## src/rtl/reflet_prog_mem_pkg.sv

```systemverilog
// rtl/reflet_prog_mem_pkg.sv - shared state encoding and word-size legality check for Reflet memories
package reflet_prog_mem_pkg;

   typedef enum logic [1:0] {
      ST_IDLE  = 2'd0,
      ST_LOAD  = 2'd1,
      ST_FLUSH = 2'd2,
      ST_FULL  = 2'd3
   } mem_state_t;

   localparam int BYTE_W        = 8;
   localparam int MIN_WORD_SIZE = 8;
   localparam int MAX_WORD_SIZE = 64;

   function automatic bit word_size_ok(input int ws);
      return (ws >= MIN_WORD_SIZE) && (ws <= MAX_WORD_SIZE) && ((ws % BYTE_W) == 0);
   endfunction

endpackage

```

## src/rtl/reflet_prog_mem_if.sv

```systemverilog
// rtl/reflet_prog_mem_if.sv - CPU access port and byte-serial loader port of the program memory
interface reflet_prog_mem_if #(
   parameter int WORD_SIZE = 8,
   parameter int ADDR_SIZE = 4
) ();

   logic [ADDR_SIZE-1:0] addr;
   logic [WORD_SIZE-1:0] data_in;
   logic                 write_en;
   logic                 enable;
   logic [WORD_SIZE-1:0] data_out;
   logic                 ready;

   logic                 load_start;
   logic                 load_end;
   logic                 load_valid;
   logic [7:0]           load_data;
   logic                 load_ready;
   logic                 load_busy;
   logic                 load_overflow;
   logic [ADDR_SIZE:0]   load_words;

   modport master (
      output addr, data_in, write_en, enable,
      output load_start, load_end, load_valid, load_data,
      input  data_out, ready,
      input  load_ready, load_busy, load_overflow, load_words
   );

   modport slave (
      input  addr, data_in, write_en, enable,
      input  load_start, load_end, load_valid, load_data,
      output data_out, ready,
      output load_ready, load_busy, load_overflow, load_words
   );

endinterface

```

## src/rtl/reflet_byte_packer.sv

```systemverilog
// rtl/reflet_byte_packer.sv - little-endian byte-to-word assembly with zero-padded partial flush
module reflet_byte_packer
   import reflet_prog_mem_pkg::*;
#(
   parameter int BYTES = 2
) (
   input  logic                    clk,
   input  logic                    reset,
   input  logic                    clear,
   input  logic                    flush,
   input  logic                    byte_valid,
   input  logic [BYTE_W-1:0]       byte_data,
   output logic [BYTES*BYTE_W-1:0] word_data,
   output logic                    word_valid,
   output logic                    partial
);

   localparam int IDX_W = (BYTES > 1) ? $clog2(BYTES) : 1;
   localparam logic [IDX_W-1:0] LAST = IDX_W'(BYTES - 1);

   logic [IDX_W-1:0]        idx;
   logic [BYTES*BYTE_W-1:0] acc;

   // word_data already contains this cycle's byte so a completing word is written without a bubble
   always_comb begin
      word_data = acc;
      for (int i = 0; i < BYTES; i++) begin
         if (byte_valid && (idx == IDX_W'(i))) begin
            word_data[i*BYTE_W +: BYTE_W] = byte_data;
         end
      end
   end

   assign word_valid = byte_valid && (idx == LAST);
   assign partial    = byte_valid ? (idx != LAST) : (idx != '0);

   // acc is cleared after every word so unwritten upper lanes read as zero on flush
   always_ff @(posedge clk) begin
      if (reset || clear || flush || word_valid) begin
         idx <= '0;
         acc <= '0;
      end else if (byte_valid) begin
         idx <= idx + 1'b1;
         acc <= word_data;
      end
   end

endmodule

```

## src/rtl/reflet_prog_mem.sv

```systemverilog
// rtl/reflet_prog_mem.sv - run-time loadable program RAM with a stalled 1-cycle-latency CPU port
module reflet_prog_mem
   import reflet_prog_mem_pkg::*;
#(
   parameter int WORD_SIZE = 8,
   parameter int ADDR_SIZE = 4
) (
   input logic              clk,
   input logic              reset,
   reflet_prog_mem_if.slave bus
);

   localparam int BYTES = WORD_SIZE / 8;
   localparam int DEPTH = 2 ** ADDR_SIZE;
   localparam logic [ADDR_SIZE:0]   WORDS_MAX = {1'b1, {ADDR_SIZE{1'b0}}};
   localparam logic [ADDR_SIZE-1:0] LAST_ADDR = '1;

   if (!word_size_ok(WORD_SIZE)) begin : g_bad_word_size
      $error("reflet_prog_mem: WORD_SIZE must be a multiple of 8 in 8..64");
   end

   mem_state_t state, state_nxt;

   logic [WORD_SIZE-1:0] mem [DEPTH];
   logic [WORD_SIZE-1:0] data_out_q;
   logic [ADDR_SIZE:0]   load_words_q;
   logic                 overflow_q;
   logic [ADDR_SIZE-1:0] ptr;

   logic                 start_load;
   logic                 pk_valid;
   logic                 pk_flush;
   logic [WORD_SIZE-1:0] pk_word;
   logic                 pk_word_valid;
   logic                 pk_partial;
   logic                 loader_wr;

   logic                 mem_we;
   logic [ADDR_SIZE-1:0] mem_waddr;
   logic [WORD_SIZE-1:0] mem_wdata;

   // The loader never wraps: word DEPTH-1 moves to FULL, so the word count doubles as the write pointer
   assign ptr        = load_words_q[ADDR_SIZE-1:0];
   assign start_load = (state == ST_IDLE) && bus.load_start;
   assign pk_valid   = (state == ST_LOAD) && bus.load_valid;
   assign pk_flush   = (state == ST_FLUSH);
   assign loader_wr  = pk_word_valid || pk_flush;

   reflet_byte_packer #(.BYTES(BYTES)) u_packer (
      .clk        (clk),
      .reset      (reset),
      .clear      (start_load),
      .flush      (pk_flush),
      .byte_valid (pk_valid),
      .byte_data  (bus.load_data),
      .word_data  (pk_word),
      .word_valid (pk_word_valid),
      .partial    (pk_partial)
   );

   always_comb begin
      state_nxt      = state;
      bus.ready      = 1'b0;
      bus.load_ready = 1'b0;
      bus.load_busy  = 1'b1;
      case (state)
         ST_IDLE: begin
            bus.ready     = 1'b1;
            bus.load_busy = 1'b0;
            if (bus.load_start) state_nxt = ST_LOAD;
         end
         ST_LOAD: begin
            bus.load_ready = 1'b1;
            if (bus.load_end) begin
               state_nxt = pk_partial ? ST_FLUSH : ST_IDLE;
            end else if (pk_word_valid && (ptr == LAST_ADDR)) begin
               state_nxt = ST_FULL;
            end
         end
         ST_FLUSH: state_nxt = ST_IDLE;
         ST_FULL: begin
            if (bus.load_end) state_nxt = ST_IDLE;
         end
         default: state_nxt = ST_IDLE;
      endcase
   end

   always_comb begin
      mem_we    = 1'b0;
      mem_waddr = ptr;
      mem_wdata = pk_word;
      if ((state == ST_IDLE) && bus.enable && bus.write_en) begin
         mem_we    = 1'b1;
         mem_waddr = bus.addr;
         mem_wdata = bus.data_in;
      end else if (loader_wr) begin
         mem_we = 1'b1;
      end
   end

   // Array has no reset so a mid-load reset keeps the words already loaded
   always_ff @(posedge clk) begin
      if (mem_we) mem[mem_waddr] <= mem_wdata;
   end

   always_ff @(posedge clk) begin
      if (reset) begin
         state        <= ST_IDLE;
         data_out_q   <= '0;
         load_words_q <= '0;
         overflow_q   <= 1'b0;
      end else begin
         state <= state_nxt;
         if ((state == ST_IDLE) && bus.enable && !bus.write_en) begin
            data_out_q <= mem[bus.addr];
         end
         if (start_load) begin
            load_words_q <= '0;
         end else if (loader_wr && (load_words_q != WORDS_MAX)) begin
            load_words_q <= load_words_q + 1'b1;
         end
         if (start_load) begin
            overflow_q <= 1'b0;
         end else if ((state == ST_FULL) && bus.load_valid) begin
            overflow_q <= 1'b1;
         end
      end
   end

   assign bus.data_out      = data_out_q;
   assign bus.load_words    = load_words_q;
   assign bus.load_overflow = overflow_q;

endmodule

```

## src/flat_wrapper.sv

```systemverilog
// flat-port wrapper written by rule: the top's interface ports become plain ports
module reflet_prog_mem_flat import reflet_prog_mem_pkg::*;
#(
   parameter int WORD_SIZE = 8,
   parameter int ADDR_SIZE = 4
)
  (clk, reset, bus_addr, bus_data_in, bus_write_en, bus_enable, bus_load_start, bus_load_end, bus_load_valid, bus_load_data, bus_data_out, bus_ready, bus_load_ready, bus_load_busy, bus_load_overflow, bus_load_words);
  reflet_prog_mem_if #(.WORD_SIZE(WORD_SIZE), .ADDR_SIZE(ADDR_SIZE)) bus_i ();
  input logic clk;
  input logic reset;
  input wire logic [$bits(bus_i.addr)-1:0] bus_addr;
  input wire logic [$bits(bus_i.data_in)-1:0] bus_data_in;
  input wire logic [$bits(bus_i.write_en)-1:0] bus_write_en;
  input wire logic [$bits(bus_i.enable)-1:0] bus_enable;
  input wire logic [$bits(bus_i.load_start)-1:0] bus_load_start;
  input wire logic [$bits(bus_i.load_end)-1:0] bus_load_end;
  input wire logic [$bits(bus_i.load_valid)-1:0] bus_load_valid;
  input wire logic [$bits(bus_i.load_data)-1:0] bus_load_data;
  output wire logic [$bits(bus_i.data_out)-1:0] bus_data_out;
  output wire logic [$bits(bus_i.ready)-1:0] bus_ready;
  output wire logic [$bits(bus_i.load_ready)-1:0] bus_load_ready;
  output wire logic [$bits(bus_i.load_busy)-1:0] bus_load_busy;
  output wire logic [$bits(bus_i.load_overflow)-1:0] bus_load_overflow;
  output wire logic [$bits(bus_i.load_words)-1:0] bus_load_words;
  assign bus_i.addr = bus_addr;
  assign bus_i.data_in = bus_data_in;
  assign bus_i.write_en = bus_write_en;
  assign bus_i.enable = bus_enable;
  assign bus_i.load_start = bus_load_start;
  assign bus_i.load_end = bus_load_end;
  assign bus_i.load_valid = bus_load_valid;
  assign bus_i.load_data = bus_load_data;
  assign bus_data_out = bus_i.data_out;
  assign bus_ready = bus_i.ready;
  assign bus_load_ready = bus_i.load_ready;
  assign bus_load_busy = bus_i.load_busy;
  assign bus_load_overflow = bus_i.load_overflow;
  assign bus_load_words = bus_i.load_words;
  reflet_prog_mem #(.WORD_SIZE(WORD_SIZE), .ADDR_SIZE(ADDR_SIZE)) u_core (.clk(clk), .reset(reset), .bus(bus_i));
endmodule
```

## config.mk

```make
export PLATFORM = ihp-sg13g2
export DESIGN_NAME = reflet_prog_mem_flat
export DESIGN_NICKNAME = d
export VERILOG_FILES = /design/src/rtl/reflet_prog_mem_pkg.sv /design/src/rtl/reflet_prog_mem_if.sv /design/src/rtl/reflet_byte_packer.sv /design/src/rtl/reflet_prog_mem.sv /design/src/flat_wrapper.sv
export SDC_FILE = /design/constraint.sdc
export NUM_CORES = 1
export LEC_CHECK = 0
export ABC_AREA = 1
export BUFFER_PORTS_ARGS = -buffer_cell sg13g2_buf_2
export CELL_PAD_IN_SITES_DETAIL_PLACEMENT = 1
export CELL_PAD_IN_SITES_GLOBAL_PLACEMENT = 2
export CORE_UTILIZATION = 40
export DETAILED_ROUTE_END_ITERATION = 10
export PLACE_DENSITY_LB_ADDON = 0.1
export RECOVER_POWER = 50
export SYNTH_ARGS = -nofsm -noshare
export SYNTH_HDL_FRONTEND = slang
export SYNTH_HIERARCHICAL = 1
export SYNTH_SLANG_ARGS = --single-unit
```

## constraint.sdc

```tcl
create_clock -name clk -period 1.83 [get_ports clk]
set_input_delay 0.4575 -clock clk [delete_from_list [all_inputs] [get_ports clk]]
set_output_delay 0.4575 -clock clk [all_outputs]
set_load 0.02 [all_outputs]
```

==> results of run 1 <==
-- worst max-delay path by stage --
stage	slack, ps	end
3_3_place_gp	-40	u_core/mem[14][2]
4_1_cts	20	u_core/mem[10][4]
5_1_grt	0.3	u_core/mem[11][3]
2_1_floorplan	240	u_core/mem[1][0]
3_5_place_dp	-70	u_core/mem[10][4]
6_report	180	u_core/mem[9][3]
-- power by group through the flow --
stage	Combinational (mW)	Sequential (mW)	Clock, mW
after floorplan	0.683	5.23	0
final	1.00	5.23	3.81
after CTS	1.03	5.23	3.86
after global placement	1.00	5.26	0
after detailed placement	1.02	5.27	0
after global routing	1.14	5.25	4.04
-- metal layers --
metal | part of all wire, % | GRT usage, % | wire length (µm)
Metal5 | 0 | 0 | 0
Metal4 | 1.9 | 0.06470 | 669
Metal3 | 46 | 15.30 | 16730
Metal2 | 52 | 21.87 | 18700
-- critical path, delay by kind of cell (launching register included) --
family / cells / cell delay (ps)
buffers and inverters: 6 / 530
AND/OR/NAND/NOR: 7 / 510
multiplexers: 1 / 240
flip-flops: 1 / 230
-- kinds of logic (layout without fill, tap and decap cells) --
group                     Yosys count  count (layout)
AOI/OAI and AO/OA                  32              32
other                               2             153
and+or+nand+nor                   738             738
xor gates and xnor gates            1               1
muxes                               8               8
buffers and inverters             143             311
DFF                               153             153
-- layout by cell type (no fill, tap or decap) --
master and n:
nor2b_1 5, inv_4 1, buf_4 11, nand3_1 226, mux2_1 8, nand2_2 15, nand3b_1 8, nand2b_1 53
a22oi_1 1, nand2_1 373, nor2_1 46, buf_2 52, buf_8 51, inv_1 71, buf_1 106, tiehi 153
dfrbpq_1 153, buf_16 17, nor4_1 1, o21ai_1 14, nor3_2 1, nor2b_2 1, xnor2_1 1, a21oi_1 17
inv_2 2, nand4_1 2, nor2_2 6, nor3_1 1
-- repair_timing --
item / 4_1_cts / 5_1_grt
setup buffers: 0 / 4
resized for setup: 0 / 7
setup endpoints to repair: 0 / 115
-- final cells by class --
cell class                 count  area [µm²]
fill                        2712       18890
sequential                   153        7495
multi-input combinational    779        6470
timing repair buffer         188        1871
clock buffer                  49        1504
tie                          153        1110
inverter                      67       373.8
clock inverter                 7       38.10
-- sequential cells by signal (all words and copies together) (netlist names) --
signal,flops
u_core/mem,128
u_core/bus.data_out,8
u_core/u_packer/acc,8
u_core/state,2
u_core/bus.load_overflow,1
u_core/bus.load_words,5
u_core/u_packer/partial,1
-- per-stage QoR --
step                instance area [µm²]  util [%]  TNS [ps]
global placement                  17390     46.06    -324.9
CTS                               18930     50.14         0
floorplan                         16540         -         0
global route                      18860     49.96         0
detailed placement                17390     46.06     -1499
finish                            18860     49.96         0
==> metrics.yaml, run 1 <==
sta:
  timing.fmax_mhz: 607.2
  timing.hold.ws_ps: 268.2
  max_slew_margin_pct: 89.45
  fin_skew_ps: 14.52
  report.final.slew_viol_count: 0
  post-route-worst-setup-slack_ps: 183.2
  period_share_pct: 89.99
  pins_over_their_fanout_limit: 1
  unrepaired_setup_endpoints_after_global_routing: "no"
  min_period_ps: 1647
  finalSetupViolations: 0
  worst_pin_slew_ps: 264.4
  hold_viol_final: 0
flow_run:
  drv.max_cap_violation_count: 0
drt:
  drt_antenna_net_count: 0
  via_count: 7455
  viasPerCell: 5.340
  detail_route.wl_per_cell_um: 25.86
  first_iter_violations: 317
  remaining_drc_errors: 0
  drtPass1Iterations: 4
  drt_wl_total_um: 36100
cells_and_area:
  layout.cells.non_filler: 1396
  drive_gt1_share_pct: 11.25
  num_antenna_cells: 0
  area_growth_pct: 22.16
  finish.net_count: 1418
yosys:
  synth_comb_area_leader: "simple AND/OR/NAND/NOR gates"
  compound_gate_portion_of_the_synthesized_area_pct: 1.892
  synth_area_per_cell_um2: 14.34
  mappedNetlistArea_um2: 15440
  synthMostInstantiatedCell: "nand2_1"
  synth_top_cell_by_area: "dfrbpq_1"
  top_cells_by_count_synth: "370 x nand2_1, 226 x nand3_1, 153 x dfrbpq_1, 64 x inv_1, 53 x nand2b_1"
  simple_gate_portion_of_the_synthesized_area_pct: 38.98
  postSynthRegisterBits: 153
  synthDistinctLibCells: 27
  synth_sequential_area_ratio_pct: 48.54
  netlist_instances: 1077
  synthFlopType: "dfrbpq_1"
  synth_top_area_share_pct: 48.54
  post_synth_main_area_contributors: "dfrbpq_1 49%, nand2_1 17%, nand3_1 13%"
  post_synth_mux_area_share_pct: 0.9401
  synth_warnings: 5
  synth-xor-area-share_pct: 0.09401
clock_tree:
  cts_hold_buf: 0
  cts.sinks: 153
  numCtsBuffers: 49
  path_clk_slew_ps: 30
  cts_tree: "done"
  insertion_delay_ps: 380
  cts-htree-levels: 5
  clock_path_buffers: 3
  ctsRootBufferMaster: "buf_8"
setup_path:
  worst_r2r_startpoint: "u_core/state[0]"
  rr_worst_depth: 14
  timing.critical_path.cells: "inv_1, nor2_1, inv_1, nor2b_2, inv_4, nor2_2, buf_4, nand2_1, nand2_1, inv_1, mux2_1, buf_2, nand3_1, nand2_1"
  cp.required_ps: 2080
  crit_arrival_ps: 1900
  critical_path.startpoint_type: "flip-flop"
  crit_startpoint: "u_core/state[0]"
  slowest_delay_ps: 240
  setup.reg_to_reg.worst_slack_ps: 180
  r2r_end: "u_core/mem[9][3]"
  crit_path_max_fanout: 8
  criticalPathCategory: "reg2reg"
  worstSetupEndpointType: "flip-flop"
  critPathSlowestCell: "mux2_1"
die:
  tapcell.inserted: 0
  placement_rows: 51
  io_pins: 44
  fp.dieW_um: 231.5
  floorplan.die.height_um: 231.5
  start_util_pct: 40.90
  design.die.area_um2: 53580
  design.core.area_um2: 37750
pwr:
  sw_frac_of_total_pct: 19.20
  power.share.sequential_pct: 52.1
  max-vdd-ir-drop_mv: 10.53
  total_power_mw: 10.04
  power_per_unit_of_standard_cell_area_nw_per_um2: 532.0
  sw_power_mw: 1.927
  power.combinational.fraction_pct: 10.0
  power.static_leakage_nw: 1140
  p_int_mw: 8.108
  clk_pwr_share_pct: 37.9
global_route:
  grt_pass1_vias: 8149
  pin_count_of_the_biggest_net_entering_global_routing: 17
  grt.overflow.total: 0
  first_pass_grt_wire_length_um: 56420
  grt_antenna_before_repair: 0
  grt_util_all_layers_pct: 9.145
placed_design:
  port_buffers: 43
  place_inst: 1336
  gp_congestion: 0.4730
  hpwlAfterDp_um: 27820
  worst_slack_placed_ps: -66.38
status:
  violated_checks: "fanout limit"
  status: "finished with violations"
worst_hold_path:
  min_from: "reset"
  min_path_cells: 2
  min_path_type: "in2reg"
  hold_path_end: "u_core/state[0]"
(Power assumes the default switching activity.)
==> run 2, diff against run 1 <==
- SYNTH_HIERARCHICAL: 1 -> not set
==> metrics.yaml, run 2 <==
clock_tree:
  cts_tree: "done"
  path_clk_slew_ps: 30  # about the same
  cts_resized: 0  # unchanged
  ctsRootBufferMaster: "buf_8"
  clock_path_buffers: 3  # unchanged
  cts-htree-levels: 5  # unchanged
  insertion_delay_ps: 370  # about the same
  numCtsBuffers: 49  # unchanged
  cts.sinks: 153  # unchanged
yosys:
  netlist_instances: 1058  # -1.8%
  synthFlopType: "dfrbpq_1"
  mappedNetlistArea_um2: 15170  # -1.7%
  synth_sequential_area_ratio_pct: 49.40  # +0.86 points
  synth_top_area_share_pct: 49.40  # +0.86 points
  top_cells_by_count_synth: "394 x nand2_1, 243 x nand3_1, 153 x dfrbpq_1, 40 x nand2b_1"
  synthMostInstantiatedCell: "nand2_1"
  synth_area_per_cell_um2: 14.34  # about the same
  synth_warnings: 1  # -4
  postSynthRegisterBits: 153  # unchanged
  post_synth_main_area_contributors: "dfrbpq_1 49%, nand2_1 19%, nand3_1 15%"
  synthDistinctLibCells: 23  # -15%
  synth_top_cell_by_area: "dfrbpq_1"
drt:
  routed_metal3_length_um: 15850  # -5.3%
  viasPerCell: 5.357  # +0.30%
  metal2Wirelength_um: 19540  # +4.5%
  remaining_drc_errors: 0  # unchanged
  detail_route.wl_per_cell_um: 25.98  # +0.49%
  drt_antenna_net_count: 0  # unchanged
  drtPass1Iterations: 4  # unchanged
  drt_wl_total_um: 35860  # -0.66%
  first_iter_violations: 326  # +2.8%
  wl_metal4_um: 469  # -30%
  via_count: 7392  # -0.85%
cells_and_area:
  post-route-util_pct: 50.02  # +0.060 points
  finish.net_count: 1402  # -1.1%
  num_antenna_cells: 0  # unchanged
  layout.cells.most_common_list: "402 x nand2_1, 243 x nand3_1, 153 x dfrbpq_1, 153 x tiehi, 102 x buf_1"
  biggest_register: "u_core.mem"
  layout.cells.non_filler: 1380  # -1.1%
  area_growth_pct: 23.56
  layout.cells.most_common: "nand2_1"
  post-route-cell-area_um2: 18750  # -0.62%
  largest_reg_flops: 128  # unchanged
  drive_gt1_share_pct: 11.23  # -0.015 points
pwr:
  power.static_leakage_nw: 1140  # about the same
  power_per_unit_of_standard_cell_area_nw_per_um2: 520.8  # -2.1%
  max-vdd-ir-drop_mv: 13.79  # +31%
sta:
  timing.setup.tns_ps: 0  # unchanged
  worst_pin_slew_ps: 367.1  # +102.6 ps
  finalSetupViolations: 0  # unchanged
  period_share_pct: 92.77  # +2.8 points
  pins_over_their_fanout_limit: 1  # unchanged
  unrepaired_setup_endpoints_after_global_routing: "no"
  hold_viol_final: 0  # unchanged
  fin_skew_ps: 7.540  # -6.981 ps
  report.final.slew_viol_count: 0  # unchanged
  max_slew_margin_pct: 85.36  # -4.1 points
  min_period_ps: 1698  # +50.81 ps
  timing.fmax_mhz: 589.1  # -3.0%
  post-route-worst-setup-slack_ps: 132.4  # -50.81 ps
die:
  fp.dieW_um: 229.8  # -0.74%
  placement_rows: 51  # unchanged
  io_pins: 44  # unchanged
  floorplan.die.height_um: 229.8  # -0.74%
  design.die.area_um2: 52790  # -1.5%
  start_util_pct: 40.48  # -0.41 points
  design.core.area_um2: 37480  # -0.74%
  tapcell.inserted: 0  # unchanged
worst_hold_path:
  min_path_type: "in2reg"
setup_path:
  cpLargestDelayFamily: "buffers and inverters"
  critPathBufInv: 4  # -2
  path_common_cell: "buf_1"
  cp.required_ps: 1370  # -710 ps
  crit_path_max_fanout: 8  # unchanged
  slowest_delay_ps: 230  # about the same
  timing.critical_path.cells: "inv_1, nor2_1, buf_1, buf_1, buf_2"
  critical_path.startpoint_type: "flip-flop"
  worstSetupEndpointType: "primary output"
  crit_arrival_ps: 1240  # -660 ps
  criticalPathCategory: "reg2out"
  critPathSlowestCell: "dfrbpq_1"
global_route:
  pin_count_of_the_biggest_net_entering_global_routing: 17  # unchanged
  first_pass_grt_wire_length_um: 56000  # -0.74%
  grt.overflow.total: 0  # unchanged
  grt_antenna_before_repair: 0  # unchanged
  grt_util_all_layers_pct: 9.312  # +0.17 points
  grt_pass1_vias: 8017  # -1.6%
status:
  violated_checks: "fanout limit"
  status: "finished with violations"
placed_design:
  worst_slack_placed_ps: -82.09  # -15.71 ps
  place_inst: 1322  # -1.0%
  port_buffers: 43  # unchanged
  postPlaceCellArea_um2: 17300  # -0.51%
  hpwlAfterDp_um: 27710  # -0.39%
  gp_congestion: 0.4431  # -6.3%
flow_run:
  drv.max_cap_violation_count: 0  # unchanged
==> run 2: path summary, 6_finish.rpt <==
| kind | startpoint | cells past startpoint | slack, ps | end |
|---|---|---|---|---|
| hold / removal | reset | 2 | 210 | u_core.state[0] |
| setup / recovery | u_core.state[0] | 5 | 130 | bus_load_ready |
| setup reg to reg | u_core.state[0] | 11 | 180 | u_core.mem[0][5] |
| hold reg to reg | u_core.mem[13][4] | 2 | 280 | u_core.mem[13][4] |
==> run 2: cells by family after synthesis <==
group           synth area share (%)
flops                          49.40
compound gates                 1.746
buf+inv                        7.594
other cells                  0.04784
xor+xnor                      0.2870
simple gates                   40.92
==> run 2: where the power goes <==
group,switching [mW],internal [mW]
Combinational,0.527,0.335
Clock,1.21,2.60
Sequential,0.104,4.99
==> run 2: repair_timing <==
action,in CTS,in global routing
endpoints found under the setup margin,0,7
hold buffers,0,0
setup buffers,0,2
==> run 2: stage by stage <==
step                      hold WS (ps)  total power [mW]
final                            205.4             9.763
after global routing             163.8             10.10
after CTS                        182.8             9.823
after detailed placement         275.8             6.008
after global placement           272.9             5.984
after floorplan                  263.4             5.673
==> run 2: layer usage <==
layer,vias to the layer above,share of wire [%],GRT usage (%)
Metal1,4039,-,-
Metal2,3295,54,22.88
Metal3,58,44,15.04
Metal4,0,1.3,0.08278
Metal5,-,0,0
==> run 2: final cells by class <==
type	instances	area (µm²)
clock buffers	49	1504
clock inverters	7	38.10
fillers	2656	18730
inverters	38	210.5
multi-input cells	793	6488
flip-flops and latches	153	7495
tie cells	153	1110
repair buffers	187	1900
==> run 3, diff against run 2 <==
- CORE_ASPECT_RATIO: not set -> 1.2
- SETUP_SLACK_MARGIN: not set -> 0.2
==> metrics.yaml, run 3 (synthesized netlist as in run 2, its figures left out) <==
pwr:
  power.static_leakage_nw: 1128  # -1.1%
  power_per_unit_of_standard_cell_area_nw_per_um2: 518.0  # -0.53%
  max-vdd-ir-drop_mv: 13.99  # +1.4%
global_route:
  pin_count_of_the_biggest_net_entering_global_routing: 17  # unchanged
  grt_pass1_vias: 8214  # +2.5%
  grt.overflow.total: 0  # unchanged
  metal2_usage_grt_pct: 24.13  # +1.2 points
  grt_antenna_before_repair: 0  # unchanged
  global_route.usage.metal4_pct: 0  # -0.083 points
  global_route.usage.metal3_pct: 14.54  # -0.50 points
  first_pass_grt_wire_length_um: 56460  # +0.82%
  globalRoute.busiestLayer: "Metal2"
  grt_util_all_layers_pct: 9.428  # +0.12 points
die:
  floorplan.die.height_um: 248.3  # +8.1%
  placement_rows: 56  # +9.8%
  tapcell.inserted: 0  # unchanged
  design.core.area_um2: 37490  # about the same
  fp.dieW_um: 212.8  # -7.4%
  io_pins: 44  # unchanged
  design.die.area_um2: 52840  # +0.11%
  start_util_pct: 40.47  # about the same
drt:
  via_count: 7597  # +2.8%
  drt_antenna_net_count: 0  # unchanged
  detail_route.wl_per_cell_um: 26.12  # +0.52%
  viasPerCell: 5.473  # +2.2%
  remaining_drc_errors: 0  # unchanged
  first_iter_violations: 306  # -6.1%
  drt_wl_total_um: 36260  # +1.1%
  drtPass1Iterations: 6  # +2
placed_design:
  hpwlAfterDp_um: 27920  # +0.77%
  gp_congestion: 0.5096  # +15%
  port_buffers: 43  # unchanged
  place_inst: 1321  # -0.076%
status:
  status: "finished with violations"
  violated_checks: "fanout limit"
cells_and_area:
  fillers: 2693  # +1.4%
  layout.cells.non_filler: 1388  # +0.58%
  area_growth_pct: 24.42
  layout.cells.most_common: "nand2_1"
  biggest_register: "u_core.mem"
  drive_gt1_share_pct: 12.54  # +1.3 points
  post-route-util_pct: 50.35  # +0.33 points
  finish.net_count: 1410  # +0.57%
  num_antenna_cells: 0  # unchanged
  layout.cells.most_common_list: "394 x nand2_1, 243 x nand3_1, 153 x dfrbpq_1, 153 x tiehi, 100 x buf_1"
  largest_reg_flops: 128  # unchanged
sta:
  min_period_ps: 1528  # -169.5 ps
  max_slew_margin_pct: 89.80  # +4.4 points
  report.final.slew_viol_count: 0  # unchanged
  hold_viol_final: 0  # unchanged
  timing.hold.ws_ps: 200.7  # -4.686 ps
  pins_over_their_fanout_limit: 1  # unchanged
  unrepaired_setup_endpoints_after_global_routing: "yes"
  period_share_pct: 83.50  # -9.3 points
  fin_skew_ps: 7.098  # -0.4416 ps
  finalSetupViolations: 0  # unchanged
  worst_pin_slew_ps: 255.7  # -111.4 ps
  timing.setup.tns_ps: 0  # unchanged
  timing.fmax_mhz: 654.4  # +11%
setup_path:
  criticalPathCategory: "reg2reg"
  crit_arrival_ps: 1780  # +540 ps
  worstSetupEndpointType: "flip-flop"
  critical_path.startpoint_type: "flip-flop"
  cp.required_ps: 2080  # +710 ps
  crit_path_max_fanout: 8  # unchanged
clock_tree:
  insertion_delay_ps: 370  # about the same
  clock_path_buffers: 3  # unchanged
  path_clk_slew_ps: 30  # about the same
  cts_hold_buf: 0  # unchanged
  ctsRootBufferMaster: "buf_8"
  cts-htree-levels: 5  # unchanged
  numCtsBuffers: 49  # unchanged
  cts_tree: "done"
  cts.sinks: 153  # unchanged
worst_hold_path:
  min_path_type: "in2reg"
flow_run:
  drv.max_cap_violation_count: 0  # unchanged
## run 3: power by group
part           internal, mW  switching, mW  total [mW]
clock network          2.60           1.20        3.80
logic                 0.349          0.534       0.883
registers              4.99          0.109        5.10
## run 3: path summary, 6_finish.rpt
kind / from / end / slack, ps / depth (start not counted)
setup reg to reg: u_core.state[0] / u_core.mem[8][4] / 300 / 10
hold reg to reg: u_core.mem[13][5] / u_core.mem[13][5] / 280 / 2
hold / removal: reset / u_core.state[0] / 200 / 2
setup / recovery: u_core.state[0] / u_core.mem[8][4] / 300 / 10
## run 3: area by class of cell
| class | instances | area (µm²) | share of cell area [%] |
|---|---|---|---|
| tie | 153 | 1110 | 5.882 |
| clock inverter | 7 | 38.10 | 0.2018 |
| inverter | 38 | 210.5 | 1.115 |
| multi-input combinational | 793 | 6521 | 34.54 |
| sequential | 153 | 7495 | 39.71 |
| timing repair buffer | 195 | 1998 | 10.58 |
| clock buffer | 49 | 1504 | 7.968 |
## run 3: worst max-delay path, cell delays in order, from the launching register on
cell      delay (ps)
dfrbpq_1         210
nor2_1           120
nand3_1          140
buf_1            120
o21ai_1          130
inv_2             60
nor2_2           150
buf_8            140
buf_1            140
nand3_1          140
nand2_1           60
## run 3: through the flow
step / instance area (µm²) / power (mW) / setup WS [ps]
after global placement: 17290 / 5.990 / 70.19
final: 18880 / 9.778 / 301.9
after CTS: 18850 / 9.820 / 269.9
after global routing: 18880 / 10.12 / 97.38
after floorplan: 16280 / 5.673 / 438.5
after detailed placement: 17290 / 6.010 / 25.36
## run 3: timing repair
| action | in CTS | in global routing |
|---|---|---|
| setup buffers | 2 | 9 |
| endpoints found under the setup margin | 50 | 102 |
| resized for setup | 1 | 9 |
| pin swaps | 2 | 5 |
## run 3: per-layer routing
layer   up-vias  wire length [µm]  part of all wire [%]
Metal5        -                67                  0.18
Metal4        5               635                   1.8
Metal3       80             15350                    42
Metal2     3466             20200                    56
Metal1     4046                 -                     -
